**src/rtl/synapse_mem_pkg.sv**
```systemverilog
// Shared memory-subsystem definitions for the instruction fetch path.
package synapse_mem_pkg;

    // Burst controller state encoding
    typedef enum logic [1:0] {
        IDLE  = 2'd0,
        WAIT  = 2'd1,
        BURST = 2'd2
    } state_t;

    // Width of a "beats minus one" burst length field; the icache uses the same rule
    function automatic int burst_len_width(input int max_burst);
        return $clog2(max_burst) + 1;
    endfunction

endpackage

```
**src/rtl/imem_burst_ctrl.sv**
```systemverilog
// Memory-side burst responder: accepts one block-fill request, waits a
// programmable latency, then streams gap-free beats read from a synchronous ROM.
module imem_burst_ctrl
    import synapse_mem_pkg::*;
#(
    parameter int ADDR_WIDTH     = 32,
    parameter int DATA_WIDTH     = 32,
    parameter int MAX_BURST      = 8,
    parameter int LATENCY        = 2,
    parameter int ROM_ADDR_WIDTH = 10
) (
    input  logic                                  clk,
    input  logic                                  rst,
    input  logic                                  mem_req,
    input  logic [ADDR_WIDTH-1:0]                 mem_addr,
    input  logic [burst_len_width(MAX_BURST)-1:0] mem_burst_len,
    output logic                                  mem_ready,
    output logic [DATA_WIDTH-1:0]                 mem_data,
    output logic                                  mem_valid,
    output logic                                  mem_last,
    output logic                                  rom_en,
    output logic [ROM_ADDR_WIDTH-1:0]             rom_addr,
    input  logic [DATA_WIDTH-1:0]                 rom_rdata,
    output logic                                  req_overrun
);

    localparam int OFF_W  = $clog2(DATA_WIDTH / 8);
    localparam int IDX_W  = $clog2(MAX_BURST);
    localparam int LEN_W  = burst_len_width(MAX_BURST);
    localparam int WAIT_W = (LATENCY > 0) ? $clog2(LATENCY + 1) : 1;

    localparam logic [IDX_W-1:0]  MAX_IDX  = IDX_W'(MAX_BURST - 1);
    localparam logic [LEN_W-1:0]  MAX_LEN  = LEN_W'(MAX_BURST - 1);
    localparam logic [WAIT_W-1:0] LAT_LOAD = WAIT_W'(LATENCY);

    state_t                    state;
    state_t                    state_next;
    logic [ROM_ADDR_WIDTH-1:0] base;
    logic [IDX_W-1:0]          last_idx;
    logic [IDX_W-1:0]          beat_idx;
    logic [WAIT_W-1:0]         wait_cnt;
    logic [IDX_W-1:0]          len_clamped;
    logic                      accept;
    logic                      issue_last;

    // Byte-offset bits and address bits above the ROM are intentionally dropped
    logic unused_addr_bits;
    assign unused_addr_bits = ^{mem_addr[ADDR_WIDTH-1:OFF_W+ROM_ADDR_WIDTH], mem_addr[OFF_W-1:0]};

    assign mem_ready   = (state == IDLE);
    assign mem_data    = rom_rdata;
    assign len_clamped = (mem_burst_len > MAX_LEN) ? MAX_IDX : mem_burst_len[IDX_W-1:0];

    // Next-state decode plus ROM issue strobes; the final issue marks the burst end
    always_comb begin
        state_next = state;
        accept     = mem_req && (state == IDLE);
        rom_en     = 1'b0;
        rom_addr   = '0;
        issue_last = 1'b0;
        case (state)
            IDLE: begin
                if (accept) begin
                    if (LATENCY == 0) state_next = BURST;
                    else              state_next = WAIT;
                end
            end
            WAIT: begin
                if (wait_cnt == WAIT_W'(1)) state_next = BURST;
            end
            BURST: begin
                rom_en   = 1'b1;
                rom_addr = base + ROM_ADDR_WIDTH'(beat_idx);
                if (beat_idx == last_idx) begin
                    issue_last = 1'b1;
                    state_next = IDLE;
                end
            end
            default: state_next = IDLE;
        endcase
    end

    // State register
    always_ff @(posedge clk or posedge rst) begin
        if (rst) state <= IDLE;
        else     state <= state_next;
    end

    // Request latch, latency/beat counters, beat strobes and sticky overrun flag
    always_ff @(posedge clk or posedge rst) begin
        if (rst) begin
            base        <= '0;
            last_idx    <= '0;
            beat_idx    <= '0;
            wait_cnt    <= '0;
            mem_valid   <= 1'b0;
            mem_last    <= 1'b0;
            req_overrun <= 1'b0;
        end else begin
            if (accept) begin
                base     <= mem_addr[OFF_W +: ROM_ADDR_WIDTH];
                last_idx <= len_clamped;
                beat_idx <= '0;
                wait_cnt <= LAT_LOAD;
            end
            if (state == WAIT) wait_cnt <= wait_cnt - WAIT_W'(1);
            if (state == BURST) beat_idx <= issue_last ? '0 : beat_idx + IDX_W'(1);
            mem_valid <= rom_en;
            mem_last  <= issue_last;
            if (mem_req && !mem_ready) req_overrun <= 1'b1;
        end
    end

endmodule

```
**config.mk**
```make
export PLATFORM = ihp-sg13g2
export DESIGN_NAME = imem_burst_ctrl
export DESIGN_NICKNAME = d
export VERILOG_FILES = /design/src/rtl/synapse_mem_pkg.sv /design/src/rtl/imem_burst_ctrl.sv
export SDC_FILE = /design/constraint.sdc
export NUM_CORES = 1
export LEC_CHECK = 0
export BUFFER_PORTS_ARGS = -buffer_cell sg13g2_buf_1
export CAP_MARGIN = 20
export CORE_ASPECT_RATIO = 1.2
export CORE_MARGIN = 17
export CORE_UTILIZATION = 46
export DETAILED_ROUTE_END_ITERATION = 8
export PLACE_DENSITY_LB_ADDON = 0.12
export SYNTH_ARGS = -nofsm -noshare
export SYNTH_HDL_FRONTEND = slang
export SYNTH_SLANG_ARGS = --single-unit
export TNS_END_PERCENT = 10
```
**constraint.sdc**
```tcl
create_clock -name clk -period 3.5 [get_ports clk]
set_input_delay 0.7 -clock clk [delete_from_list [all_inputs] [get_ports clk]]
set_output_delay 0.7 -clock clk [all_outputs]
set_load 0.01 [all_outputs]
```
# Word level (Yosys, flattened, before mapping)
# Cells that the tools add are included.
[totals]
regBits = 23
inputBits = 71
elab_cells = 40
out_inout_bits = 47
[classes]
eq_ne = 7
addsub = 3
order_cmp = 1
muxes = 14
reduce_logical = 7
[ops]
columns = ["op", "count"]
rows = [
  ["3-bit 2-to-1 mux", 4],
  ["10-bit by 3-bit adder with 10-bit output", 1],
  ["10-bit 2-to-1 mux", 1],
  ["2-bit 2-to-1 mux", 5],
  ["2-bit one-hot mux with 3 select lines", 1],
  ["2-bit by 1-bit == test with 1-bit output, second input constant", 2],
  ["4-bit by 3-bit > comparator with 1-bit output, second input constant", 1],
  ["2-bit inequality test, second input constant", 2],
  ["2-bit nonzero test", 2],
  ["3-bit by 1-bit adder with 3-bit output, second input constant", 1],
  ["3-bit == test", 1],
  ["1-bit 2-to-1 mux", 3],
  ["3-bit AND reduction", 1],
  ["2-bit == test, second input constant", 1],
  ["1-bit logical AND", 2],
  ["2-bit logical NOT", 1],
  ["2-bit by 1-bit inequality test with 1-bit output, second input constant", 1],
  ["2-bit by 1-bit subtractor with 2-bit output, second input constant", 1],
  ["1-bit logical NOT", 1],
]

# Logic depth before layout (Yosys ltp)
# Gate-level depths: netlist of the first run.
[depth]
depth_word = 5
depth_mapped = 6
mapped_depth_nobuf = 4

# Worst setup path before layout of the first run
# No wires, ideal clock.
[synth_timing]
kind = "reg2out"
startpoint = "register beat_idx[0]"
endpoint = "output port rom_addr[4]"
path_buffers = 2
required_time_ns = 2.800
path_stages_with_launch = 7
arrival_ns = 0.935
slack_ns = 1.865
cell_sequence = "dfrbpq_1 > buf_16 > a21o_1 > a221oi_1 > buf_2 > o21ai_1 > a21oi_1"
[synth_between]
elab_chain_len = 2
[synth_rtl]
columns = ["element", "line_no", "text"]
rows = [
  ["start, declared", "imem_burst_ctrl.sv:40", "logic [IDX_W-1:0] beat_idx;"],
  ["start signal, assigned", "imem_burst_ctrl.sv:107", "if (state == BURST) beat_idx <= issue_last ? '0 : beat_idx + IDX_W'(1);"],
  ["10-bit by 3-bit adder with 10-bit output", "imem_burst_ctrl.sv:73", "rom_addr = base + ROM_ADDR_WIDTH'(beat_idx);"],
  ["10-bit 2-to-1 mux", "imem_burst_ctrl.sv:61", "case (state)"],
  ["end, declared", "imem_burst_ctrl.sv:22", "output logic [ROM_ADDR_WIDTH-1:0] rom_addr,"],
]
# No other way between the ends.

# Worst setup path in the final report of the first run
[layout_timing]
startpoint = "register beat_idx[0]"
endpoint = "output port rom_addr[8]"
# Same word-level chain as after synthesis.

==> reports/qor.csv, run 1 <==
stage,metric,value,unit
finish,final_common_cell,buf_1,
global_routing,track_usage,0.0585,
sta,hold_viol_final,0,
global_routing,grt_pass1_wl,7530,um
clock_tree,hold_buffers,0,
global_routing,grt_start_max_net_pins,9,
sta,tightest_slew,0.360,ns
synth,synth-compound-area-share,0.103,
drt,vias,1087,
clock_tree,clkLatencyLatePin,0.19,ns
drt,wl_per_cell,28.3,um
worst_setup_path,crit_chain,a21o_1 -> a221oi_1 -> buf_1 -> or3_2 -> a21oi_2 -> buf_1,
global_routing,grt_pass1_vias,1153,
worst_setup_path,critPathKind,register to output pin,
place,dp_hpwl,3850,um
worst_setup_path,crit_fanout,8,
drt,drt-metal2-wl,2550,um
sta,slew_violations,0,
power,swShare,0.277,
synth,synthMuxAreaShare,0.0773,
clock_tree,cts_setup_buffers,0,
sta,finalSetupViolCount,0,
sta,rsz0062_at_grt,false,
flow_run,cap_violations,0,
clock_tree,numCtsBuffers,5,
synth,synth_comb_area_leader,simple AND/OR/NAND/NOR gates,
drt,drtIter0Drc,58,
synth,synth.area.top_cells,"dfrbpq_1 (44%), buf_1 (9.6%), mux2_1 (7.7%)",
synth,yosysSeqAreaShare,0.436,
drt,drc,0,
floorplan,num_rows,21,
power,p_int,0.682,mW
power,vdd_drop_max,0.00326,V
hold_path,hold_class,register to register,
floorplan,fp.dieW,102,um
worst_setup_path,worst_path_largest_cell_delay,0.31,ns
synth,yosys.area.top_type,dfrbpq_1,
clock_tree,clock-sinks,23,
drt,first_pass_iters,4,
synth,syn_area,2580,um2
sta,drv_fanout,0,
drt,drt-total-wl,4840,um
sta,whs,0.293,ns
worst_setup_path,cp-start-kind,register,
place,port_buffers,31,
sta,fin_crit,2.11,ns
synth,yosys.cell_types.count,25,
drt,route.metal4.wl,58,um
global_routing,antenna_found_initial,0,
synth,yosys.area_share.simple,0.179,
finish,layout.nets,243,
hold_path,hp-start,req_overrun,
drt,via_per_inst,6.36,
worst_setup_path,end_kind,output pin,
power,combPwrFrac,0.273,
floorplan,nWellTaps,0,
worst_setup_path,r2r-start,state[0],
drt,ant_nets,0,
global_routing,overflow,0,
worst_setup_path,crit_top_cell,buf_1,
finish,drive_gt1_frac,0.0877,
sta,fin_skew,0.00420,ns
power,total_power,0.943,mW
finish,antenna_cells,0,
power,pwr-share-seq,0.608,
worst_setup_path,worst_path_max_delay_cell,a221oi_1,
sta,setup_tns,0,ns
power,power_leakage,181,nW
sta,period_share,0.603,
status,outcome,"complete, no violations",
synth,synth_flop_cell,dfrbpq_1,
floorplan,die-area,11900,um2
power,power_density,365,nW/um2
worst_setup_path,cp.arrival,1.41,ns
finish,fillers,335,
synth,netlist_instances,165,
worst_setup_path,required,2.80,ns
clock_tree,clockBufferDepth,2,
synth,syn_avg_cell_area,15.6,um2
floorplan,initial_core_util,0.481,
finish,syn2layout_area_growth,0.141,%
floorplan,ios,118,
clock_tree,path_clk_slew,0.04,ns
synth,synth-xor-area-share,0.0450,
clock_tree,ctsHtreeMaxLevel,2,
power,clkPwrFrac,0.119,
synth,ys_ff_latch,23,
place,gp_congestion,0.505,
power,p_sw,0.261,mW
floorplan,fp.dieH,116,um
finish,most-common-layout-cells,"buf_1 (39), dfrbpq_1 (23), inv_1 (11), mux2_1 (11)",
synth,synth.top_cell.area_share,0.436,
clock_tree,cts_tree,done,
synth,yosysWarnings,1,
clock_tree,cts-resized-gates,0,
clock_tree,cts-root-buf,buf_4,
worst_setup_path,crit_path_start,beat_idx[0],
sta,fmax,0.474,GHz
drt,wl_metal3,2230,um
floorplan,core_area,5370,um2
sta,maxSlewHeadroom,0.857,
synth,synth_nets,236,
[routing by layer]
layer   GRT usage  share of wire
Metal2      0.151           0.53
Metal5          0              0
Metal4    0.00204          0.012
Metal3     0.0893           0.46
[kinds of logic after synthesis]
logic type	Yosys count
and+or+nand+nor	49
muxes	11
DFF	23
buffers and inverters	49
AOI/OAI and AO/OA	25
xor gates and xnor gates	8
[power groups by stage]
stage	clock, mW	sequential, mW	combinational, mW
floorplan	0	0.554	0.248
global placement	0	0.575	0.251
detailed placement	0	0.578	0.258
CTS	0.114	0.574	0.261
global route	0.126	0.587	0.290
finish	0.113	0.573	0.257
[worst max-delay path, delay by kind of cell (launching register included)]
family                 cells  cell delay [ns]
AO/OA/AOI/OAI              3             0.50
buffers and inverters      2             0.34
flip-flops                 1             0.22
AND/OR/NAND/NOR            1             0.15
[registers in the layout, summed over array words and instances (netlist names)]
register / flops
wait_cnt: 2
base: 10
req_overrun: 1
mem_last: 1
mem_valid: 1
beat_idx: 3
last_idx: 3
state: 2
[final timing paths]
path | end | slack, ns | cells past startpoint
setup / recovery | rom_addr[8] | 1.39 | 6
hold / removal | req_overrun | 0.29 | 1
setup reg to reg | beat_idx[1] | 2.29 | 6
hold reg to reg | req_overrun | 0.29 | 1
max in group asynchronous | base[4] | 2.44 | 3
min in group asynchronous | beat_idx[0] | 0.76 | 2
[Yosys cell counts, types with 2 or more instances]
master / instances
nand3_1: 9
a21o_1: 2
o21ai_1: 9
a21oi_1: 7
nand4_1: 5
buf_8: 2
a22oi_1: 2
dfrbpq_1: 23
a21oi_2: 4
and3_1: 2
and2_1: 2
mux2_1: 11
inv_1: 10
or3_2: 6
nor2_1: 9
nand2_1: 8
buf_2: 2
nand2b_1: 2
nor3_1: 4
xnor2_1: 8
buf_1: 34
[stage by stage]
| stage | util | std cells | area (um2) | setup slack [ns] |
|---|---|---|---|---|
| 3_3_place_gp | 0.467 | 165 | 2510 | 1.63 |
| 6_report | 0.481 | 171 | 2590 | 1.39 |
| 5_1_grt | 0.481 | 171 | 2590 | 1.22 |
| 3_5_place_dp | 0.467 | 165 | 2510 | 1.57 |
| 2_1_floorplan | - | 165 | 2580 | 1.86 |
| 4_1_cts | 0.481 | 171 | 2590 | 1.36 |
[layout make-up]
cell class	count	area, um2	area share
Inverter	10	54.4	0.0211
Clock inverter	1	5.44	0.00211
Multi-Input combinational cell	93	1040	0.404
Sequential cell	23	1130	0.436
Timing Repair Buffer	39	283	0.109
Clock buffer	5	72.6	0.0281
Power figures use the tool's default switching activity.
==> run 2: changes to the inputs <==
--- a/config.mk
+++ b/config.mk
@@ -9,7 +9,7 @@
 export CAP_MARGIN = 20
 export CORE_ASPECT_RATIO = 1.2
 export CORE_MARGIN = 17
-export CORE_UTILIZATION = 46
+export CORE_UTILIZATION = 39
 export DETAILED_ROUTE_END_ITERATION = 8
 export PLACE_DENSITY_LB_ADDON = 0.12
 export SYNTH_ARGS = -nofsm -noshare
==> constraint.sdc (replaced) <==
create_clock -name clk -period 1.7 [get_ports clk]
set_input_delay 0.34 -clock clk [delete_from_list [all_inputs] [get_ports clk]]
set_output_delay 0.34 -clock clk [all_outputs]
set_load 0.01 [all_outputs]
==> run 2 against run 1 <==
Against the previous run: non-clock buffer count up 6; hold slack worse by 0.011 ns; cell count increased by 3.5%; critical path depth grew 1; cell area increased by 1.8%; critical path type unchanged; critical endpoint is now rom_addr[7]; highest routed layer unchanged.
==> reports/qor.csv, run 2 (synthesized netlist as in run 1, its figures left out) <==
stage,metric,value,unit
floorplan,fp.dieH,123,um
worst_setup_path,crit_fanout,6,
clock_tree,numCtsBuffers,5,
drt,wl_per_cell,26.6,um
clock_tree,clock-sinks,23,
power,swShare,0.280,
clock_tree,path_clk_slew,0.04,ns
worst_setup_path,worst_path_largest_cell_delay,0.23,ns
worst_setup_path,cp.arrival,1.24,ns
place,dp_cells,169,
sta,finalSetupViolCount,0,
global_routing,grt_pass1_vias,1079,
worst_setup_path,crit_top_cell,buf_1,
floorplan,num_rows,23,
floorplan,nWellTaps,0,
global_routing,overflow,0,
finish,layout.nets,249,
finish,instances_no_fill,177,
sta,setup_tns,0,ns
floorplan,core_area,6430,um2
sta,slew_violations,0,
finish,multiInputGateArea,1040,um2
global_routing,grt_start_max_net_pins,9,
finish,most-common-layout-cells,"buf_1 (44), dfrbpq_1 (22), inv_1 (11), mux2_1 (11)",
finish,top_regs,"base: 10 flops, beat_idx: 3 flops, last_idx: 3 flops",
floorplan,ios,118,
finish,fillers,424,
hold_path,hold_class,register to register,
clock_tree,cts_tree,done,
place,dp_hpwl,3790,um
finish,largest_register_ffs,10,
place,port_buffers,31,
floorplan,fp.dieW,108,um
place,pre_cts_ws,0.246,ns
power,clkPwrFrac,0.116,
clock_tree,clkLatencyLatePin,0.19,ns
worst_setup_path,end_kind,output pin,
global_routing,grt_pass1_wl,7180,um
sta,whs,0.282,ns
sta,fmax,0.635,GHz
power,p_int,1.42,mW
clock_tree,clockBufferDepth,2,
sta,rsz0062_at_grt,false,
finish,ff_latch_area,1130,um2
power,vdd_drop_max,0.00535,V
drt,drt-total-wl,4720,um
status,outcome,"complete, no violations",
drt,drtIter0Drc,78,
worst_setup_path,cp-start-kind,register,
power,pwr-share-seq,0.603,
sta,fin_crit,1.58,ns
sta,hold_viol_final,0,
clock_tree,hold_buffers,0,
finish,antenna_cells,0,
finish,drive_gt1_frac,0.0960,
sta,tightest_slew,0.244,ns
worst_setup_path,critPathKind,register to output pin,
flow_run,cap_violations,0,
worst_setup_path,worst_path_max_delay_cell,dfrbpq_1,
clock_tree,ctsHtreeMaxLevel,2,
finish,final_common_cell,buf_1,
floorplan,initial_core_util,0.402,
clock_tree,cts-root-buf,buf_4,
floorplan,die-area,13300,um2
worst_setup_path,required,1.36,ns
worst_setup_path,crit_chain,a21o_1 -> a221oi_1 -> buf_2 -> buf_1 -> or3_2 -> a21oi_2 -> buf_1,
drt,drc,0,
drt,via_per_inst,6.01,
sta,fin_skew,0.00232,ns
sta,worst_slack,0.124,ns
drt,vias,1063,
power,p_sw,0.552,mW
sta,drv_fanout,0,
power,combPwrFrac,0.280,
finish,syn2layout_area_growth,1.97,%
sta,maxSlewHeadroom,0.903,
global_routing,antenna_found_initial,0,
power,power_leakage,244,nW
finish,largest-register,base,
power,power_density,749,nW/um2
drt,first_pass_iters,4,
place,gp_congestion,0.510,
sta,period_share,0.927,
finish,utilization,0.410,
drt,ant_nets,0,
global_routing,track_usage,0.0498,
## run 2: cell count changes in the layout (fill, tap and decap cells not counted), sizes merged
cell and delta:
buf +6
## run 2: what timing repair did
item	in CTS	in global routing
gates resized for setup	0	2
setup buffers	0	2
setup endpoints to repair	0	5
## run 2: final timing paths
path / start / end / slack, ns / cells past startpoint
min in group asynchronous: rst / base[2] / 0.47 / 2
min: req_overrun / req_overrun / 0.28 / 1
min reg2reg: req_overrun / req_overrun / 0.28 / 1
max: base[0] / rom_addr[7] / 0.12 / 7
max reg2reg: state[0] / beat_idx[1] / 0.55 / 6
max in group asynchronous: rst / mem_last / 0.92 / 3
## run 2: routing by layer
metal	track usage	wire length (um)	part of all wire
Metal5	0	0	0
Metal3	0.0744	2090	0.44
Metal2	0.132	2570	0.55
Metal4	0.000718	47	0.010
## run 2: critical path, delay by kind of cell (launching register included)
family / cells / cell delay, ns
buffers and inverters: 3 / 0.33
and+or+nand+nor: 1 / 0.19
AOI/OAI and AO/OA: 3 / 0.29
DFF: 1 / 0.23
## run 2: power by group through the flow
stage	clock [mW]	sequential, mW	combinational, mW
2_1_floorplan	0	1.14	0.512
3_3_place_gp	0	1.19	0.528
3_5_place_dp	0	1.20	0.549
4_1_cts	0.237	1.19	0.552
5_1_grt	0.263	1.22	0.617
6_report	0.229	1.19	0.553
## run 2: final cells by class
class / count / share of cell area
clock buffer: 5 / 0.0276
multi-input combinational: 93 / 0.396
sequential: 23 / 0.429
clock inverter: 1 / 0.00207
timing repair buffer: 45 / 0.125
inverter: 10 / 0.0207
## run 2: through the flow
step | power, mW | area, um2
2_1_floorplan | 1.65 | 2580
3_3_place_gp | 1.72 | 2540
3_5_place_dp | 1.75 | 2540
4_1_cts | 1.98 | 2610
5_1_grt | 2.10 | 2630
6_report | 1.97 | 2630
==> run 3: changes to the inputs <==
--- a/config.mk
+++ b/config.mk
@@ -5,13 +5,15 @@
 export SDC_FILE = /design/constraint.sdc
 export NUM_CORES = 1
 export LEC_CHECK = 0
+export ABC_AREA = 1
 export BUFFER_PORTS_ARGS = -buffer_cell sg13g2_buf_1
 export CAP_MARGIN = 20
 export CORE_ASPECT_RATIO = 1.2
 export CORE_MARGIN = 17
-export CORE_UTILIZATION = 39
+export CORE_UTILIZATION = 37
 export DETAILED_ROUTE_END_ITERATION = 8
 export PLACE_DENSITY_LB_ADDON = 0.12
+export RECOVER_POWER = 25
 export SYNTH_ARGS = -nofsm -noshare
 export SYNTH_HDL_FRONTEND = slang
 export SYNTH_SLANG_ARGS = --single-unit
==> run 3 against run 2 <==
Against the previous run: die area fell by 4.1%; clock skew increased by 0.00053 ns; utilization grew 1.8 points; hold slack gained 0.0031 ns; total power increased by 8.3%; non-clock buffer count up 7; sequential power about the same; synthesized area is 11% lower; first-iteration DRC count fell by 19%; global-route usage grew 0.091 points; clock power about the same; critical path type unchanged; cell area shrank 3.4%.
==> reports/qor.csv, run 3 <==
stage,metric,value,unit
finish,fillers,374,
drt,via_per_inst,5.61,
synth,syn_avg_cell_area,14.4,um2
drt,vias,1038,
worst_setup_path,worst_path_largest_cell_delay,0.19,ns
worst_setup_path,worst_path_max_delay_cell,dfrbpq_2,
clock_tree,clkLatencyLatePin,0.19,ns
finish,largest-register,base,
worst_setup_path,end_kind,output pin,
synth,ys_ff_latch,23,
finish,syn2layout_area_growth,10.3,%
worst_setup_path,cp.arrival,1.34,ns
global_routing,track_usage,0.0507,
synth,yosys.cell_types.count,21,
sta,tightest_slew,0.247,ns
worst_setup_path,required,1.36,ns
synth,yosys.area.top_type,dfrbpq_1,
worst_setup_path,crit_top_cell,nand2_2,
drt,wl_per_cell,23.1,um
synth,synth.area.top_cells,"dfrbpq_1 (49%), buf_1 (10%), nor2_1 (6.0%)",
global_routing,overflow,0,
finish,final_common_cell,buf_1,
sta,slew_violations,0,
sta,fin_crit,1.68,ns
place,port_buffers,31,
place,dpl-instance-area,2360,um2
floorplan,ios,118,
sta,fmax,0.596,GHz
drt,drtIter0Drc,63,
finish,largest_register_ffs,10,
power,power_density,840,nW/um2
floorplan,fp.dieW,106,um
finish,utilization,0.428,
synth,synth_commonest_cells,"buf_1 (33), dfrbpq_1 (23), nor2_1 (19)",
worst_setup_path,crit_fanout,4,
worst_setup_path,cp-start-kind,register,
clock_tree,cts_tree,done,
sta,fin_skew,0.00285,ns
global_routing,grt_pass1_vias,1117,
synth,synth.top_cell.area_share,0.489,
worst_setup_path,critPathKind,register to output pin,
status,outcome,"complete, no violations",
sta,worst_slack,0.0212,ns
clock_tree,path_clk_slew,0.04,ns
floorplan,fp.dieH,120,um
synth,synth_flop_cell,dfrbpq_1,
hold_path,hold_class,register to register,
finish,layout.nets,257,
floorplan,num_rows,22,
drt,first_pass_iters,4,
finish,most-common-layout-cells,"buf_1 (45), inv_1 (19), nor2_1 (19), dfrbpq_1 (18), o21ai_1 (13)",
hold_path,hp-start,req_overrun,
place,dp_hpwl,3220,um
sta,maxSlewHeadroom,0.901,
sta,hold_viol_final,0,
synth,syn_area,2310,um2
sta,rsz0062_at_grt,true,
clock_tree,clockBufferDepth,2,
global_routing,antenna_found_initial,0,
drt,drt-total-wl,4270,um
sta,drv_fanout,0,
finish,top_regs,"base: 10 flops, beat_idx: 3 flops, last_idx: 3 flops",
synth,synth_nets,231,
finish,stdcell_area,2540,um2
drt,drc,0,
floorplan,die-area,12800,um2
power,total_power,2.14,mW
clock_tree,cts-root-buf,buf_4,
power,vdd_drop_max,0.00514,V
sta,period_share,0.988,
sta,finalSetupViolCount,0,
synth,yosysWarnings,1,
drt,ant_nets,0,
synth,netlist_instances,160,
drt,route.metal4.wl,45,um
worst_setup_path,r2r-start,state[1],
flow_run,cap_violations,0,
synth,yosysSeqAreaShare,0.489,
floorplan,nWellTaps,0,
finish,antenna_cells,0,
global_routing,grt_pass1_wl,6950,um
synth,yosysMostFrequentCell,buf_1,
floorplan,initial_core_util,0.388,
power,power_leakage,221,nW
clock_tree,ctsHtreeMaxLevel,2,
global_routing,grt_start_max_net_pins,9,
floorplan,core_area,5950,um2
place,gp_congestion,0.495,
worst_setup_path,crit_chain,nand2_2 -> o21ai_1 -> nand2_2 -> nand2_2 -> nand4_1 -> buf_2 -> nor3_2 -> nand2_2 -> nand2b_2 -> nor2b_2 -> buf_2,
finish,drive_gt1_frac,0.141,
worst_setup_path,crit_path_start,beat_idx[0],
place,pre_cts_ws,0.145,ns
drt,drt-metal2-wl,2470,um
drt,wl_metal3,1760,um
clock_tree,clock-sinks,23,
clock_tree,numCtsBuffers,5,
-- run 3: logic make-up (layout without fill, tap and decap cells) --
kind of cell	after synthesis	in the layout	synth area share
DFF	23	23	0.489
muxes	7	7	0.0551
AOI/OAI and AO/OA	21	21	0.0826
xor gates and xnor gates	4	4	0.0252
and+or+nand+nor	53	53	0.199
buffers and inverters	52	77	0.149
-- run 3: what timing repair did --
item                                    in CTS  in global routing
hold buffers                                 0                  0
resized for setup                            4                  7
pin swaps                                    6                  7
endpoints found under the hold margin        0                  0
endpoints found under the setup margin       3                  5
setup buffers                               13                  0
-- run 3: stage by stage --
step           hold slack [ns]  TNS (ns)  cells
6_report                 0.285         0    185
5_1_grt                  0.301    -0.537    185
4_1_cts                  0.293         0    186
3_5_place_dp             0.279         0    167
3_3_place_gp             0.274         0    167
2_1_floorplan            0.265         0    160
-- run 3: worst paths after layout --
check                           slack, ns  cells past startpoint     endpoint
worst max-delay path                 0.02                     11  rom_addr[9]
worst min-delay path                 0.29                      1  req_overrun
worst max register to register       0.57                      7  beat_idx[2]
worst min register to register       0.29                      1  req_overrun
max in group asynchronous            0.91                      3      base[8]
min in group asynchronous            0.49                      2  beat_idx[0]
-- run 3: per-layer routing --
metal	GRT usage	vias to the layer above	part of all wire
Metal5	0	-	0.0012
Metal4	0.00343	2	0.011
Metal3	0.0756	22	0.41
Metal2	0.130	466	0.58
Metal1	-	548	-
-- run 3: report_power, final --
group / internal, mW / total (mW) / switching [mW]
clock network: 0.110 / 0.229 / 0.118
logic: 0.343 / 0.733 / 0.391
registers: 1.07 / 1.18 / 0.106
total: 1.52 / 2.14 / 0.616
-- run 3: critical path: cells and delay by family (launching register included) --
family	cells	cell delay [ns]
DFF	1	0.19
buffers and inverters	2	0.20
and+or+nand+nor	8	0.60
AOI/OAI and AO/OA	1	0.14
-- run 3: layout make-up --
cell class | count | area, um2 | area share
flip-flops and latches | 23 | 1140 | 0.447
multi-input cells | 85 | 835 | 0.328
inverters | 19 | 105 | 0.0414
clock buffers | 5 | 72.6 | 0.0285
repair buffers | 52 | 390 | 0.153
clock inverters | 1 | 5.44 | 0.00214
